File: src/rtl/bus_device_port_if.sv
// Bus device port signal bundle.
// Device side uses slave; the environment side uses master.
interface bus_device_port_if #(
   parameter int N = 8
);
   logic [N-1:0] tx_data;
   logic         tx_valid;
   logic         tx_ready;
   logic         req;
   logic         grant;
   logic         peer_grant;
   logic [N-1:0] bus_out;
   logic         bus_oe;
   logic [N-1:0] bus_in;
   logic [N-1:0] rx_data;
   logic         rx_valid;
   logic         collision;

   modport slave (
      input  tx_data, tx_valid, grant, peer_grant, bus_in,
      output tx_ready, req, bus_out, bus_oe,
      output rx_data, rx_valid, collision
   );

   modport master (
      output tx_data, tx_valid, grant, peer_grant, bus_in,
      input  tx_ready, req, bus_out, bus_oe,
      input  rx_data, rx_valid, collision
   );
endinterface

File: src/rtl/bus_device_port.sv
// Shared-bus device port: TX FIFO, request/burst FSM,
// RX capture of peer words and sticky collision flag.
module bus_device_port #(
   parameter int N         = 8,
   parameter int DEPTH     = 4,
   parameter int MAX_BURST = 4
) (
   input logic              clk,
   input logic              rst,
   bus_device_port_if.slave bus
);
   localparam int AW = $clog2(DEPTH);
   localparam int CW = AW + 1;
   localparam int BW = $clog2(MAX_BURST + 1);

   typedef enum logic [1:0] {IDLE, REQ, XFER, HOLD} state_t;

   state_t        state_q, state_d;
   logic [N-1:0]  mem_q [DEPTH];
   logic [N-1:0]  mem_d [DEPTH];
   logic [AW-1:0] wr_ptr_q, wr_ptr_d;
   logic [AW-1:0] rd_ptr_q, rd_ptr_d;
   logic [CW-1:0] count_q, count_d;
   logic [BW-1:0] burst_q, burst_d;
   logic [N-1:0]  rx_data_q, rx_data_d;
   logic          rx_valid_q, rx_valid_d;
   logic          collision_q, collision_d;
   logic          full;
   logic          push;
   logic          pop;

   assign full = (count_q == CW'(DEPTH));
   assign push = bus.tx_valid && !full;
   assign pop  = (state_q == XFER) && bus.grant && (count_q != '0);

   assign bus.tx_ready  = !full;
   assign bus.req       = (state_q == REQ) || (state_q == XFER);
   assign bus.bus_oe    = pop;
   assign bus.bus_out   = pop ? mem_q[rd_ptr_q] : '0;
   assign bus.rx_data   = rx_data_q;
   assign bus.rx_valid  = rx_valid_q;
   assign bus.collision = collision_q;

   // FIFO bookkeeping: push and pop may share a cycle
   always_comb begin
      mem_d    = mem_q;
      wr_ptr_d = wr_ptr_q;
      rd_ptr_d = rd_ptr_q;
      count_d  = count_q;
      if (push) begin
         mem_d[wr_ptr_q] = bus.tx_data;
         wr_ptr_d        = wr_ptr_q + AW'(1);
      end
      if (pop) begin
         rd_ptr_d = rd_ptr_q + AW'(1);
      end
      case ({push, pop})
         2'b10:   count_d = count_q + CW'(1);
         2'b01:   count_d = count_q - CW'(1);
         default: count_d = count_q;
      endcase
   end

   // Request/burst FSM; burst count lives only inside XFER
   always_comb begin
      state_d = state_q;
      burst_d = burst_q;
      case (state_q)
         IDLE: if (count_q != '0) state_d = REQ;
         REQ:  if (bus.grant) state_d = XFER;
         XFER: begin
            if (!pop) begin
               state_d = HOLD;
            end else begin
               burst_d = burst_q + BW'(1);
               if (count_d == '0 || burst_d == BW'(MAX_BURST)) begin
                  state_d = HOLD;
               end
            end
         end
         HOLD:    state_d = IDLE;
         default: state_d = IDLE;
      endcase
      if (state_d != XFER) burst_d = '0;
   end

   // Peer capture is suppressed when both grants overlap
   always_comb begin
      rx_data_d   = rx_data_q;
      rx_valid_d  = 1'b0;
      collision_d = collision_q | (bus.grant & bus.peer_grant);
      if (bus.peer_grant && !bus.grant) begin
         rx_data_d  = bus.bus_in;
         rx_valid_d = 1'b1;
      end
   end

   // State registers with synchronous reset
   always_ff @(posedge clk) begin
      if (rst) begin
         state_q     <= IDLE;
         mem_q       <= '{default: '0};
         wr_ptr_q    <= '0;
         rd_ptr_q    <= '0;
         count_q     <= '0;
         burst_q     <= '0;
         rx_data_q   <= '0;
         rx_valid_q  <= 1'b0;
         collision_q <= 1'b0;
      end else begin
         state_q     <= state_d;
         mem_q       <= mem_d;
         wr_ptr_q    <= wr_ptr_d;
         rd_ptr_q    <= rd_ptr_d;
         count_q     <= count_d;
         burst_q     <= burst_d;
         rx_data_q   <= rx_data_d;
         rx_valid_q  <= rx_valid_d;
         collision_q <= collision_d;
      end
   end
endmodule

File: src/flat_wrapper.sv
// flat-port wrapper written by rule: the top's interface ports become plain ports
module bus_device_port_flat 
#(
   parameter int N         = 8,
   parameter int DEPTH     = 4,
   parameter int MAX_BURST = 4
)
  (clk, rst, bus_tx_data, bus_tx_valid, bus_grant, bus_peer_grant, bus_bus_in, bus_tx_ready, bus_req, bus_bus_out, bus_bus_oe, bus_rx_data, bus_rx_valid, bus_collision);
  bus_device_port_if #(.N(N)) bus_i ();
  input logic clk;
  input logic rst;
  input wire logic [$bits(bus_i.tx_data)-1:0] bus_tx_data;
  input wire logic [$bits(bus_i.tx_valid)-1:0] bus_tx_valid;
  input wire logic [$bits(bus_i.grant)-1:0] bus_grant;
  input wire logic [$bits(bus_i.peer_grant)-1:0] bus_peer_grant;
  input wire logic [$bits(bus_i.bus_in)-1:0] bus_bus_in;
  output wire logic [$bits(bus_i.tx_ready)-1:0] bus_tx_ready;
  output wire logic [$bits(bus_i.req)-1:0] bus_req;
  output wire logic [$bits(bus_i.bus_out)-1:0] bus_bus_out;
  output wire logic [$bits(bus_i.bus_oe)-1:0] bus_bus_oe;
  output wire logic [$bits(bus_i.rx_data)-1:0] bus_rx_data;
  output wire logic [$bits(bus_i.rx_valid)-1:0] bus_rx_valid;
  output wire logic [$bits(bus_i.collision)-1:0] bus_collision;
  assign bus_i.tx_data = bus_tx_data;
  assign bus_i.tx_valid = bus_tx_valid;
  assign bus_i.grant = bus_grant;
  assign bus_i.peer_grant = bus_peer_grant;
  assign bus_i.bus_in = bus_bus_in;
  assign bus_tx_ready = bus_i.tx_ready;
  assign bus_req = bus_i.req;
  assign bus_bus_out = bus_i.bus_out;
  assign bus_bus_oe = bus_i.bus_oe;
  assign bus_rx_data = bus_i.rx_data;
  assign bus_rx_valid = bus_i.rx_valid;
  assign bus_collision = bus_i.collision;
  bus_device_port #(.N(N), .DEPTH(DEPTH), .MAX_BURST(MAX_BURST)) u_core (.clk(clk), .rst(rst), .bus(bus_i));
endmodule
File: config.mk
export PLATFORM = ihp-sg13g2
export DESIGN_NAME = bus_device_port_flat
export DESIGN_NICKNAME = d
export VERILOG_FILES = /design/src/rtl/bus_device_port_if.sv /design/src/rtl/bus_device_port.sv /design/src/flat_wrapper.sv
export SDC_FILE = /design/constraint.sdc
export NUM_CORES = 1
export LEC_CHECK = 0
export BUFFER_PORTS_ARGS = -buffer_cell sg13g2_buf_4
export CAP_MARGIN = 40
export CORE_AREA = 18 18 111 151
export DETAILED_ROUTE_END_ITERATION = 10
export DIE_AREA = 0 0 129 169
export SYNTH_ARGS = -nofsm -noshare
export SYNTH_HDL_FRONTEND = slang
export SYNTH_SLANG_ARGS = --single-unit
File: constraint.sdc
create_clock -name clk -period 2.3 [get_ports clk]
set_input_delay 0.115 -clock clk [delete_from_list [all_inputs] [get_ports clk]]
set_output_delay 0.115 -clock clk [all_outputs]
set_load 0.1 [all_outputs]
# Yosys cells after proc, flatten, opt, wreduce, memory -nomap -nowiden

Cells that the tools add are included.

$add $sub $neg: 5
Multipliers: 0
Div/mod/pow operators: 0
Magnitude comparators: 3
Equal/unequal tests: 8
Shifts and indexed selects: 0
Mux-type cells: 14
Bitwise gates (word level): 4
Reduce and logical (&&, ||, !) cells: 14

Operators with widths:

| kind                  | number |
|---|---|
| $bwmux W32            | 1 |
| $mux W8               | 4 |
| $bmux W8 S2           | 1 |
| $demux W8 S2          | 1 |
| $mux W2               | 4 |
| $pmux W2 S4           | 1 |
| $add A3 B1 Y3 const B | 2 |
| $eq A2 B2 Y1 const B  | 3 |
| $eq A3 B3 Y1 const B  | 2 |
| $ge A3 B3 Y1 const B  | 2 |
| $not A2 Y3            | 2 |
| $pmux W3 S2           | 1 |
| $logic_and A1 B1 Y1   | 5 |
| $add A2 B1 Y2 const B | 2 |
| $eq A2 B1 Y1 const B  | 2 |
| $logic_not A3 Y1      | 1 |
| $lt A3 B1 Y1 const B  | 1 |
| $reduce_bool A3 Y1    | 1 |
| $sub A3 B1 Y3 const B | 1 |
| $logic_not A1 Y1      | 2 |
| $logic_not A2 Y1      | 1 |
| $logic_or A1 B1 Y1    | 2 |
| $ne A2 B2 Y1 const B  | 1 |
| $reduce_and A2 Y1     | 1 |
| other kinds (4)       | 4 |

Register bits: 54
Latch bits: 0
Bits in writable memories: 0
Bits in read-only memories: 0
Input bits: 21
Output and inout bits: 21
Logic and storage cells: 60
Memories kept: 0

# Logic depth before layout (Yosys ltp)

Gate-level depths: netlist of the first run.

Depth in word-level cells: 12
Mapped depth: 7

# Worst setup path after synthesis of the first run

No wires, ideal clock.

Path type: register -> output
From: reg u_core.state_q[1]
To: out bus_bus_out[0]
Arrival: 1.089 ns
Required time: 2.185 ns
Path slack: 1.096 ns
Stages on the path, launching flop included: 6
Path through: dfrbpq_1 nand3b_1 buf_2 nor2_2 buf_4 and2_1

Cells in the longest elaborated chain, start to end: 4

RTL lines:

| item                              | RTL line               | text |
|---|---|---|
| start: declaration                | bus_device_port.sv:18  | `state_t state_q, state_d;` |
| start signal: assignment          | bus_device_port.sv:111 | `state_q <= state_d;` |
| $eq A2 B2 Y1                      | bus_device_port.sv:34  | `assign pop = (state_q == XFER) && bus.grant && (count_q != '0);` |
| $logic_and A1 B1 Y1 (2 in series) | bus_device_port.sv:34  |  |
| net bus_bus_oe                    | flat_wrapper.sv:20     | `output wire logic [$bits(bus_i.bus_oe)-1:0] bus_bus_oe;` |
| $mux W8                           | bus_device_port.sv:39  | `assign bus.bus_out = pop ? mem_q[rd_ptr_q] : '0;` |
| end: declaration                  | flat_wrapper.sv:19     | `output wire logic [$bits(bus_i.bus_out)-1:0] bus_bus_out;` |

The timed path passes the listed nets, and every way through them passes these cells.

# Worst setup path in the final report of the first run

From: reg u_core.rd_ptr_q[0]
To: out bus_bus_out[3]

Cells in the longest elaborated chain, start to end: 5

RTL lines:

| item                                        | RTL line               | text |
|---|---|---|
| start: declaration                          | bus_device_port.sv:22  | `logic [AW-1:0] rd_ptr_q, rd_ptr_d;` |
| start signal: assignment                    | bus_device_port.sv:114 | `rd_ptr_q <= rd_ptr_d;` |
| $not A2 Y3 (not written as such)            | bus_device_port.sv:39  |  |
| $bmux W8 S2                                 | bus_device_port.sv:39  |  |
| $mux W8 (not written as such) (2 in series) | bus_device_port.sv:39  |  |
| $mux W8                                     | bus_device_port.sv:39  |  |

No other way between the ends. The select of a mux whose other input is x is not followed.

==> results of run 1 <==
-- power groups by stage --
stage | Sequential, W | Combinational (W) | Clock (W)
2_1_floorplan | 0.00138 | 0.000178 | 0
3_3_place_gp | 0.00136 | 0.000234 | 0
5_1_grt | 0.00134 | 0.000260 | 0.000398
4_1_cts | 0.00134 | 0.000238 | 0.000363
3_5_place_dp | 0.00136 | 0.000237 | 0
6_report | 0.00134 | 0.000239 | 0.000348
-- critical path: cells and delay by family, from the launching register on --
kind,cells,cell delay [ns]
AND/OR/NAND/NOR,1,0.10
multiplexers,1,0.31
flip-flops,1,0.29
buffers and inverters,2,0.46
-- per-layer routing --
metal	GRT usage [%]	wire (µm)	vias to the layer above
Metal3	8.32	3490	18
Metal2	17.4	5400	941
Metal4	0	93	0
Metal1	-	-	1173
Metal5	0	0	-
-- synth_stat cells (all sizes together), types with 2 or more instances --
cell / n
nor2: 15
o21ai: 20
a21oi: 30
inv: 6
nand2b: 5
mux4: 8
mux2: 16
a221oi: 3
a22oi: 2
buf: 21
xnor2: 8
nand3: 16
dfrbpq: 54
nor3: 5
nand3b: 3
nand2: 22
nor2b: 29
and2: 11
-- layout make-up --
| cell class | instances | share of cell area, % |
|---|---|---|
| Tie cell | 54 | 6.31 |
| Multi-Input combinational cell | 197 | 35.7 |
| Clock inverter | 2 | 0.175 |
| Clock buffer | 9 | 2.10 |
| Timing Repair Buffer | 65 | 12.5 |
| Sequential cell | 54 | 42.6 |
| Inverter | 6 | 0.526 |
-- logic make-up (layout without fill, tap and decap cells) --
kind of cell / after synthesis / count (layout) / synth area share (%)
buffers and inverters: 27 / 82 / 7.86
AO/OA/AOI/OAI: 56 / 56 / 10.3
other: 1 / 54 / 0.137
AND/OR/NAND/NOR: 108 / 108 / 17.9
XOR/XNOR: 9 / 9 / 2.47
flip-flops: 54 / 54 / 50.1
multiplexers: 24 / 24 / 11.3
-- flip-flops by register name (all words and copies together), names as in the netlist, 2 cells and up --
signal,cells
u_core.mem_q,32
u_core.bus.rx_data,8
u_core.burst_q,3
u_core.count_q,3
u_core.rd_ptr_q,2
u_core.state_q,2
u_core.wr_ptr_q,2
-- per-stage QoR --
step,hold WS [ns],util [%],std cells
2_1_floorplan,0.216,-,332
3_3_place_gp,0.268,50.8,375
3_5_place_dp,0.267,50.8,375
4_1_cts,0.00566,52.0,386
5_1_grt,0.0119,52.1,387
6_report,0.0386,52.1,387
-- how the worst max path moves through the flow --
stage,from,end,slack (ns)
after global routing,u_core.rd_ptr_q[0],bus_bus_out[3],0.69
after CTS,u_core.rd_ptr_q[0],bus_bus_out[3],0.76
after global placement,u_core.count_q[2],u_core.mem_q[19],1.00
after floorplan,u_core.state_q[1],bus_bus_out[0],1.10
after detailed placement,u_core.count_q[0],u_core.mem_q[29],0.98
final,u_core.rd_ptr_q[0],bus_bus_out[3],0.80
==> metrics.txt, run 1 <==
Sequential Area 2650 µm²; minimum clock period 1.50 ns; Leak 378 nW; MaxCap Viol Count 0; switching share of power 18.8%; P_int 0.00157 W; postcts setup bufs 0; RR Endpoint u_core.mem_q[19]; HPWL after DPL 7000 µm; TritonCTS Buffers 9; Cell Pwr Density 311 nW/µm²; CORE AREA 11,900 µm²; fillcell total 701; Pre-antenna DRT Iters 4; final worst slack 0.796 ns; most common flop cell mapped by yosys dfrbpq_1; Gate power share 12.4%; CP Data Required Time 2.18 ns; critical path type reg -> out; Data arrival, critical path 1.39 ns; share of cells above drive strength 1 14.7%; number of routed nets with antenna violations 0; global-route wire length before repair 14,800 µm; FP Rows 34; CTS Hold Bufs 0; worst hold endpoint u_core.bus.rx_data[2]; DR DRC count 0; pre-CTS setup slack 0.982 ns; Ant. Diodes 0; clk slew on worst S/H paths 0.05 ns; Tapcells 0; Cell Chain, Critical Path buf_1, mux4_1, and2_1, buf_4; register bit total from synthesis 54; synthesized area per cell 18.9 µm²; average wire per standard cell 23.2 µm; Ports 42; CP peak stage delay 0.32 ns; synth warn 1; RSZ-0062 raised after global routing no; worst hold start bus_bus_in[2]; Area Overhead vs Synth 17.4%; routed vias/inst 5.51; most frequent cells in the layout dfrbpq_1 (54), tiehi (54), buf_4 (50); worst-path fanout max 7; period utilisation layout 65.4%; outcome complete, no violations; die width 129 µm; placed cell area 6050 µm²; IO Port Bufs 41; TNS Setup 0 ns; # setup viols final 0; worst relative slew slack 79.8%; Placer Congestion 0.467; Worst Hold Path Cells 3; Initial Util 44.4%; post-synth top area share 50.1%; Iteration-0 DRC Markers 126; Layout Skew 0.00601 ns; worst r2r path cells 6; Hold Path Class in -> reg; NetSw 0.000362 W; max-fanout violation count 0; Fmax 0.665 GHz; global route overflow 0; sequential share of power 69.6%; slowest CP cell buf_1; Die Height 169 µm; Finished Cell Area 6210 µm²; initial antenna violation count 0; Mapped Area 5290 µm²; count of cells resized by post-cts repair 0; Clock Path Buffers 2; Overall Power 0.00193 W; FF-to-FF Start u_core.count_q[2]; Max Slew Vio Count 0; H-tree lvl count 3; startpoint types flop; number of distinct library cells after synthesis 30; Die Area 21,800 µm²; Worst Max-Slew Pin Slew 0.507 ns; multi-input logic area 2220 µm²; R2R setup slack 0.97 ns; clock share of power 18.0%; top post-synthesis cells by area dfrbpq_1 (50%), mux4_1 (5.8%), mux2_1 (5.5%); Tot GR Track Use 6.21%; clock root buffer master buf_4; via count 2,132; largest net degree at the start of global routing 9; Layout Nets 408; number of hold violations in the final report 0; Cells after Synth 279; IR drop worst, VDD 0.00613 V; worst skew pair latency 0.24 ns; vias in the first global route 2,266; CTS Sinks 54; CP endpoint kind output pin; Post-Route WL 8980 µm; register area share after synthesis 50.1%; TritonCTS clock tree done; cell taking the most area after synthesis dfrbpq_1
Note: power is estimated with default switching activity, not from simulation.
==> inputs of run 2 (changes only) <==
ABC_AREA = 1   (was default)
CORE_AREA = 18 18 107 145   (was 18 18 111 151)
DIE_AREA = 0 0 125 163   (was 0 0 129 169)
PLACE_DENSITY = 0.66   (was default)
clock period = 1.5 ns   (was 2.3 ns; I/O delays follow)
==> metrics.txt, run 2 <==
Overall Power 0.00309 W (was 0.00193 W); most frequent cells in the layout a21oi_1 (70), o21ai_1 (56), dfrbpq_1 (54), tiehi (54), buf_4 (50) (was dfrbpq_1 (54), tiehi (54), buf_4 (50)); Ports 42 (unchanged); # setup viols final 0 (unchanged); minimum clock period 1.33 ns; global-route wire length before repair 12,900 µm (was 14,800 µm); Cell Pwr Density 515 nW/µm² (was 311 nW/µm²); number of flip-flops in the largest register 32 (unchanged); Tapcells 0 (unchanged); Cell Chain, Critical Path inv_1, buf_2, buf_1, a21oi_1, o21ai_1, a21oi_1, buf_4 (was buf_1, mux4_1, and2_1, buf_4); Buf/Inv on CP 4 (was 2); CP Data Required Time 1.42 ns (was 2.18 ns); number of routed nets with antenna violations 0 (unchanged); CP peak stage delay 0.20 ns (was 0.32 ns); Tot GR Track Use 5.56% (was 6.21%); CTS Sinks 54 (unchanged); max-fanout violation count 0 (unchanged); Gate power share 15.5% (was 12.4%); average wire per standard cell 18.6 µm (was 23.2 µm); TritonCTS Buffers 9 (unchanged); post-synth top area share 54.9% (was 50.1%); sequential share of power 67.7% (was 69.6%); FP Rows 33 (was 34); worst-path fanout max 8 (was 7); IR drop worst, VDD 0.0122 V (was 0.00613 V); Metal3 WL post-DR 3210 µm (was 3490 µm); worst skew pair latency 0.23 ns (was 0.24 ns); Ant. Diodes 0 (unchanged); Cells after Synth 310 (was 279); startpoint types flop (unchanged); Pre-antenna DRT Iters 4 (unchanged); TritonCTS clock tree done (unchanged); CP endpoint kind output pin (unchanged); Post-Route WL 7880 µm (was 8980 µm); clock share of power 16.8% (was 18.0%); Fmax 0.751 GHz; P_int 0.00244 W (was 0.00157 W); Levels on crit path 7 (was 4); register bit total from synthesis 54 (unchanged); initial antenna violation count 0 (unchanged); cell taking the most area after synthesis dfrbpq_1 (unchanged); most common flop cell mapped by yosys dfrbpq_1 (unchanged); worst relative slew slack 91.7% (was 79.8%); share of cells above drive strength 1 17.7% (was 14.7%); Worst Hold Path Cells 3 (unchanged); Initial Util 43.8% (was 44.4%); IO Port Bufs 41 (unchanged); clk slew on worst S/H paths 0.05 ns (about the same); worst r2r path cells 12 (was 6); number of hold violations in the final report 0 (unchanged); outcome complete, no violations (unchanged); number of distinct library cells after synthesis 23 (was 30); Iteration-0 DRC Markers 81 (was 126); Clock Path Buffers 2 (unchanged); most frequent CP cell a21oi_1; CORE AREA 11,000 µm² (was 11,900 µm²); Placer Congestion 0.484 (was 0.467); MaxCap Viol Count 0 (unchanged); routed wl Metal4 66 µm (was 93 µm); critical path type reg -> out (unchanged); clock root buffer master buf_4 (unchanged); critical path's top delay family buffers and inverters (unchanged); Area Overhead vs Synth 24.6% (was 17.4%); DRT Metal2 WL 4600 µm (was 5400 µm); HPWL after DPL 6320 µm (was 7000 µm); synthesized area per cell 15.6 µm² (was 18.9 µm²); top post-synthesis cells by area dfrbpq_1 (55%), a21oi_1 (13%), o21ai_1 (11%) (was dfrbpq_1 (50%), mux4_1 (5.8%), mux2_1 (5.5%)); most frequent cell after synthesis a21oi_1 (was dfrbpq_1); fillcell total 631 (was 701); NetSw 0.000655 W (was 0.000362 W); die width 125 µm (was 129 µm); largest net degree at the start of global routing 9 (unchanged); TNS Setup 0 ns (unchanged); Die Area 20,400 µm² (was 21,800 µm²); RSZ-0062 raised after global routing no (unchanged); period utilisation layout 88.8%; Mapped Area 4820 µm² (was 5290 µm²); Top reg by flops u_core.mem_q (unchanged); slowest CP cell dfrbpq_1 (was buf_1); synth cell count leaders a21oi_1 (70), o21ai_1 (56), dfrbpq_1 (54) (was dfrbpq_1 (54), nor2b_1 (29), a21oi_1 (28)); global route overflow 0 (unchanged); Layout Skew 0.00541 ns (was 0.00601 ns); Max Slew Vio Count 0 (unchanged); most common cell after layout, fill and taps aside a21oi_1; Data arrival, critical path 1.26 ns (was 1.39 ns); Die Height 163 µm (was 169 µm); H-tree lvl count 3 (unchanged); register area share after synthesis 54.9% (was 50.1%); Layout Nets 445 (was 408); DR DRC count 0 (unchanged); routed vias/inst 5.28 (was 5.51); switching share of power 21.2% (was 18.8%); Leak 339 nW (was 378 nW); Worst Max-Slew Pin Slew 0.209 ns (was 0.507 ns); vias in the first global route 2,291 (was 2,266); synth warn 1 (unchanged); Hold Path Class in -> reg (unchanged); via count 2,237 (was 2,132)
==> run 2: cell count changes in the layout (fill, tap and decap cells not counted), moves of 5 or more <==
cell / before / now
a21oi_1: 28 / 70
and2_1: 11 / 1
inv_1: 8 / 47
mux2_1: 16 / 0
mux4_1: 8 / 0
nand2_1: 22 / 8
nand2_2: 0 / 10
nand3_1: 16 / 7
nor2_2: 2 / 7
nor2b_1: 29 / 5
o21ai_1: 20 / 56
xnor2_1: 8 / 2
==> run 2: worst paths after layout <==
check                                              to  slack (ns)             startpoint
worst max-delay path                   bus_bus_out[2]        0.17     u_core.rd_ptr_q[0]
worst min-delay path                 u_core.mem_q[18]        0.04         bus_tx_data[2]
worst max register to register      u_core.burst_q[1]        0.25      u_core.count_q[0]
worst min register to register  u_core.bus.rx_data[7]        0.29  u_core.bus.rx_data[7]
==> run 2: kinds of logic (layout without fill, tap and decap cells) <==
group | count (synthesis) | after routing | synth area share (%)
AO/OA/AOI/OAI | 127 | 127 | 24.0
XOR/XNOR | 3 | 3 | 0.903
other | 1 | 54 | 0.150
AND/OR/NAND/NOR | 62 | 62 | 11.9
buffers and inverters | 63 | 124 | 8.16
flip-flops | 54 | 54 | 54.9
==> run 2: power groups by stage <==
| stage | Sequential, W | Clock, W | Combinational, W |
|---|---|---|---|
| after global placement | 0.00212 | 0 | 0.000472 |
| after global routing | 0.00210 | 0.000596 | 0.000521 |
| after CTS | 0.00209 | 0.000549 | 0.000478 |
| after floorplan | 0.00217 | 0 | 0.000293 |
| final | 0.00210 | 0.000520 | 0.000479 |
| after detailed placement | 0.00212 | 0 | 0.000476 |
==> run 2: metrics by stage <==
step	hold WS [ns]	cell area (µm²)	instances	setup slack [ns]	util, %
after global placement	0.227	5850	412	0.315	53.1
after global routing	0.00967	6010	424	0.0112	54.6
final	0.0361	6010	424	0.169	54.6
after detailed placement	0.226	5850	412	0.269	53.1
after CTS	0.0202	6010	424	0.110	54.5
after floorplan	0.187	5210	363	0.0436	-
==> run 2: final cells by class <==
type                            count  area [µm²]  area share (%)
Sequential cell                    54        2650            44.0
Multi-Input combinational cell    192        1780            29.6
Timing Repair Buffer               67         800            13.3
Tie cell                           54         392            6.52
Inverter                           46         256            4.26
Clock buffer                        9         131            2.17
Clock inverter                      2        10.9           0.181
==> run 2: metal layers <==
layer / vias up / track usage, % / share of wire (%)
Metal3: 23 / 8.33 / 41
Metal5: - / 0 / 0
Metal2: 971 / 14.7 / 58
Metal1: 1243 / - / -
Metal4: 0 / 0 / 0.84
==> run 2: repair_timing <==
| action | 4_1_cts | 5_1_grt |
|---|---|---|
| gates resized for setup | 0 | 1 |
| hold endpoints to repair | 2 | 0 |
| setup endpoints to repair | 0 | 1 |
| setup buffers | 0 | 0 |
| hold buffers | 1 | 0 |
==> run 2: worst reg2reg max path, stage delays in order (launching register included) <==
cell	delay, ns
dfrbpq_1	0.23
nor2_2	0.15
nand2_2	0.07
nand2_2	0.10
nand2_2	0.10
nor2_1	0.07
nor2b_1	0.05
nor2_2	0.06
nand3_1	0.12
nand2_2	0.05
nand2_2	0.05
nand3_1	0.06
nor2b_1	0.04
==> inputs of run 3 (changes only) <==
CORE_AREA = 18 18 103 139   (was 18 18 107 145)
DIE_AREA = 0 0 121 157   (was 0 0 125 163)
PLACE_DENSITY = 0.71   (was 0.66)
==> metrics.txt, run 3 (same netlist as run 2, synthesis figures left out) <==
pre-CTS setup slack 0.233 ns (was 0.269 ns); Layout Nets 448 (was 445); Worst Max-Slew Pin Slew 0.205 ns (was 0.209 ns); Hold Path Class in -> reg (unchanged); Iteration-0 DRC Markers 143 (was 81); Ports 42 (unchanged); period utilisation layout 88.4% (was 88.8%); CP peak stage delay 0.19 ns (was 0.20 ns); Tapcells 0 (unchanged); outcome complete, no violations (unchanged); TritonCTS clock tree done (unchanged); HPWL after DPL 6610 µm (was 6320 µm); global route overflow 0 (unchanged); number of routed nets with antenna violations 0 (unchanged); RSZ-0062 raised after global routing no (unchanged); average wire per standard cell 18.8 µm (was 18.6 µm); Top reg by flops u_core.mem_q (unchanged); clock root buffer master buf_4 (unchanged); initial antenna violation count 0 (unchanged); Leak 271 nW (was 339 nW); R2R setup slack 0.22 ns (was 0.25 ns); Core Util, Final 60.9% (was 54.6%); die width 121 µm (was 125 µm); CP endpoint kind output pin (unchanged); most common cell after layout, fill and taps aside a21oi_1 (unchanged); Post-Route WL 8020 µm (was 7880 µm); largest net degree at the start of global routing 9 (unchanged); Area Overhead vs Synth 25.1% (was 24.6%); startpoint types flop (unchanged); # setup viols final 0 (unchanged); Die Area 19,000 µm² (was 20,400 µm²); Cell Chain, Critical Path inv_1, buf_1, buf_1, o21ai_1, a21oi_1, buf_4 (was inv_1, buf_2, buf_1, a21oi_1, o21ai_1, a21oi_1, buf_4); FP Rows 31 (was 33); TNS Setup 0 ns (unchanged); final std cells w/o fill 427 (was 424); most frequent cells in the layout a21oi_1 (70), o21ai_1 (56), dfrbpq_1 (54), tiehi (54), buf_4 (50) (unchanged); global-route wire length before repair 13,300 µm (was 12,900 µm); worst skew pair latency 0.24 ns (was 0.23 ns); CP Data Required Time 1.42 ns (about the same); routed vias/inst 5.38 (was 5.28); CORE AREA 9900 µm² (was 11,000 µm²); Pre-antenna DRT Iters 4 (unchanged); Tot GR Track Use 6.32% (was 5.56%); Fmax 0.754 GHz (was 0.751 GHz); slowest CP cell dfrbpq_1 (unchanged); Placer Congestion 0.491 (was 0.484); worst relative slew slack 91.8% (was 91.7%); post-placement cell count 415 (was 412); TritonCTS Buffers 9 (unchanged); share of cells above drive strength 1 17.3% (was 17.7%); worst-path fanout max 8 (unchanged); most frequent CP cell buf_1 (was a21oi_1); GR peak layer Metal2 (unchanged); fillcell total 533 (was 631); Metal4 track demand over resource 0% (unchanged); Data arrival, critical path 1.25 ns (was 1.26 ns); DR DRC count 0 (unchanged); number of hold violations in the final report 0 (unchanged); Cell Pwr Density 514 nW/µm² (was 515 nW/µm²); Worst Hold Path Cells 3 (unchanged); max-fanout violation count 0 (unchanged); CTS Sinks 54 (unchanged); critical path type reg -> out (unchanged); Die Height 157 µm (was 163 µm); via count 2,298 (was 2,237); H-tree lvl count 3 (unchanged); Max Slew Vio Count 0 (unchanged); number of flip-flops in the largest register 32 (unchanged); Clock Path Buffers 2 (unchanged); IR drop worst, VDD 0.00451 V (was 0.0122 V); MaxCap Viol Count 0 (unchanged); Metal3 usage 8.85% (was 8.33%); Initial Util 48.7% (was 43.8%); minimum clock period 1.33 ns (about the same); Metal2 Usage GRT 17.4% (was 14.7%); Layout Skew 0.00366 ns (was 0.00541 ns); final worst slack 0.175 ns (was 0.169 ns); Overall Power 0.00310 W (was 0.00309 W); Ant. Diodes 0 (unchanged); IO Port Bufs 41 (unchanged); clk slew on worst S/H paths 0.05 ns (about the same); vias in the first global route 2,253 (was 2,291); worst r2r path cells 12 (unchanged)
run 3: cell count changes in the layout (fill, tap and decap cells not counted), sizes merged:
cell	previous run	this run
buf	75	78
run 3: layer usage:
layer | vias to the layer above | wire length (µm)
Metal1 | 1253 | -
Metal2 | 977 | 4660
Metal3 | 68 | 3110
Metal4 | 0 | 248
Metal5 | - | 0
run 3: repair_timing:
action,in CTS,in global routing
endpoints found under the hold margin,2,0
setup buffers,0,0
hold buffers,1,0
resized for setup,0,1
endpoints found under the setup margin,0,2
run 3: metrics by stage:
| step | hold slack [ns] | cell area (µm²) |
|---|---|---|
| final | 0.0273 | 6030 |
| after global routing | 0.00572 | 6030 |
| after CTS | 0.0177 | 6030 |
| after detailed placement | 0.224 | 5870 |
| after global placement | 0.223 | 5870 |
| after floorplan | 0.187 | 5210 |
run 3: layout make-up:
class	count	area, µm²	area share [%]
repair buffers	70	820	13.6
multi-input cells	192	1780	29.5
tie cells	54	392	6.50
inverters	46	256	4.24
flip-flops and latches	54	2650	43.9
clock buffers	9	131	2.17
clock inverters	2	10.9	0.181
run 3: report_power, final:
group | internal, W | switching (W)
registers | 0.00206 | 0.0000374
logic | 0.000158 | 0.000324
clock network | 0.000225 | 0.000295
total | 0.00244 | 0.000656
run 3: final timing paths:
check,start,endpoint
setup / recovery,u_core.rd_ptr_q[0],bus_bus_out[4]
setup reg to reg,u_core.count_q[0],u_core.burst_q[0]
hold / removal,bus_grant,u_core.bus.collision
hold reg to reg,u_core.bus.rx_data[6],u_core.bus.rx_data[6]
run 3: critical path: cells and delay by family, from the launching register on:
| family | cells | cell delay [ns] |
|---|---|---|
| AOI/OAI and AO/OA | 2 | 0.19 |
| buffers and inverters | 4 | 0.65 |
| DFF | 1 | 0.19 |
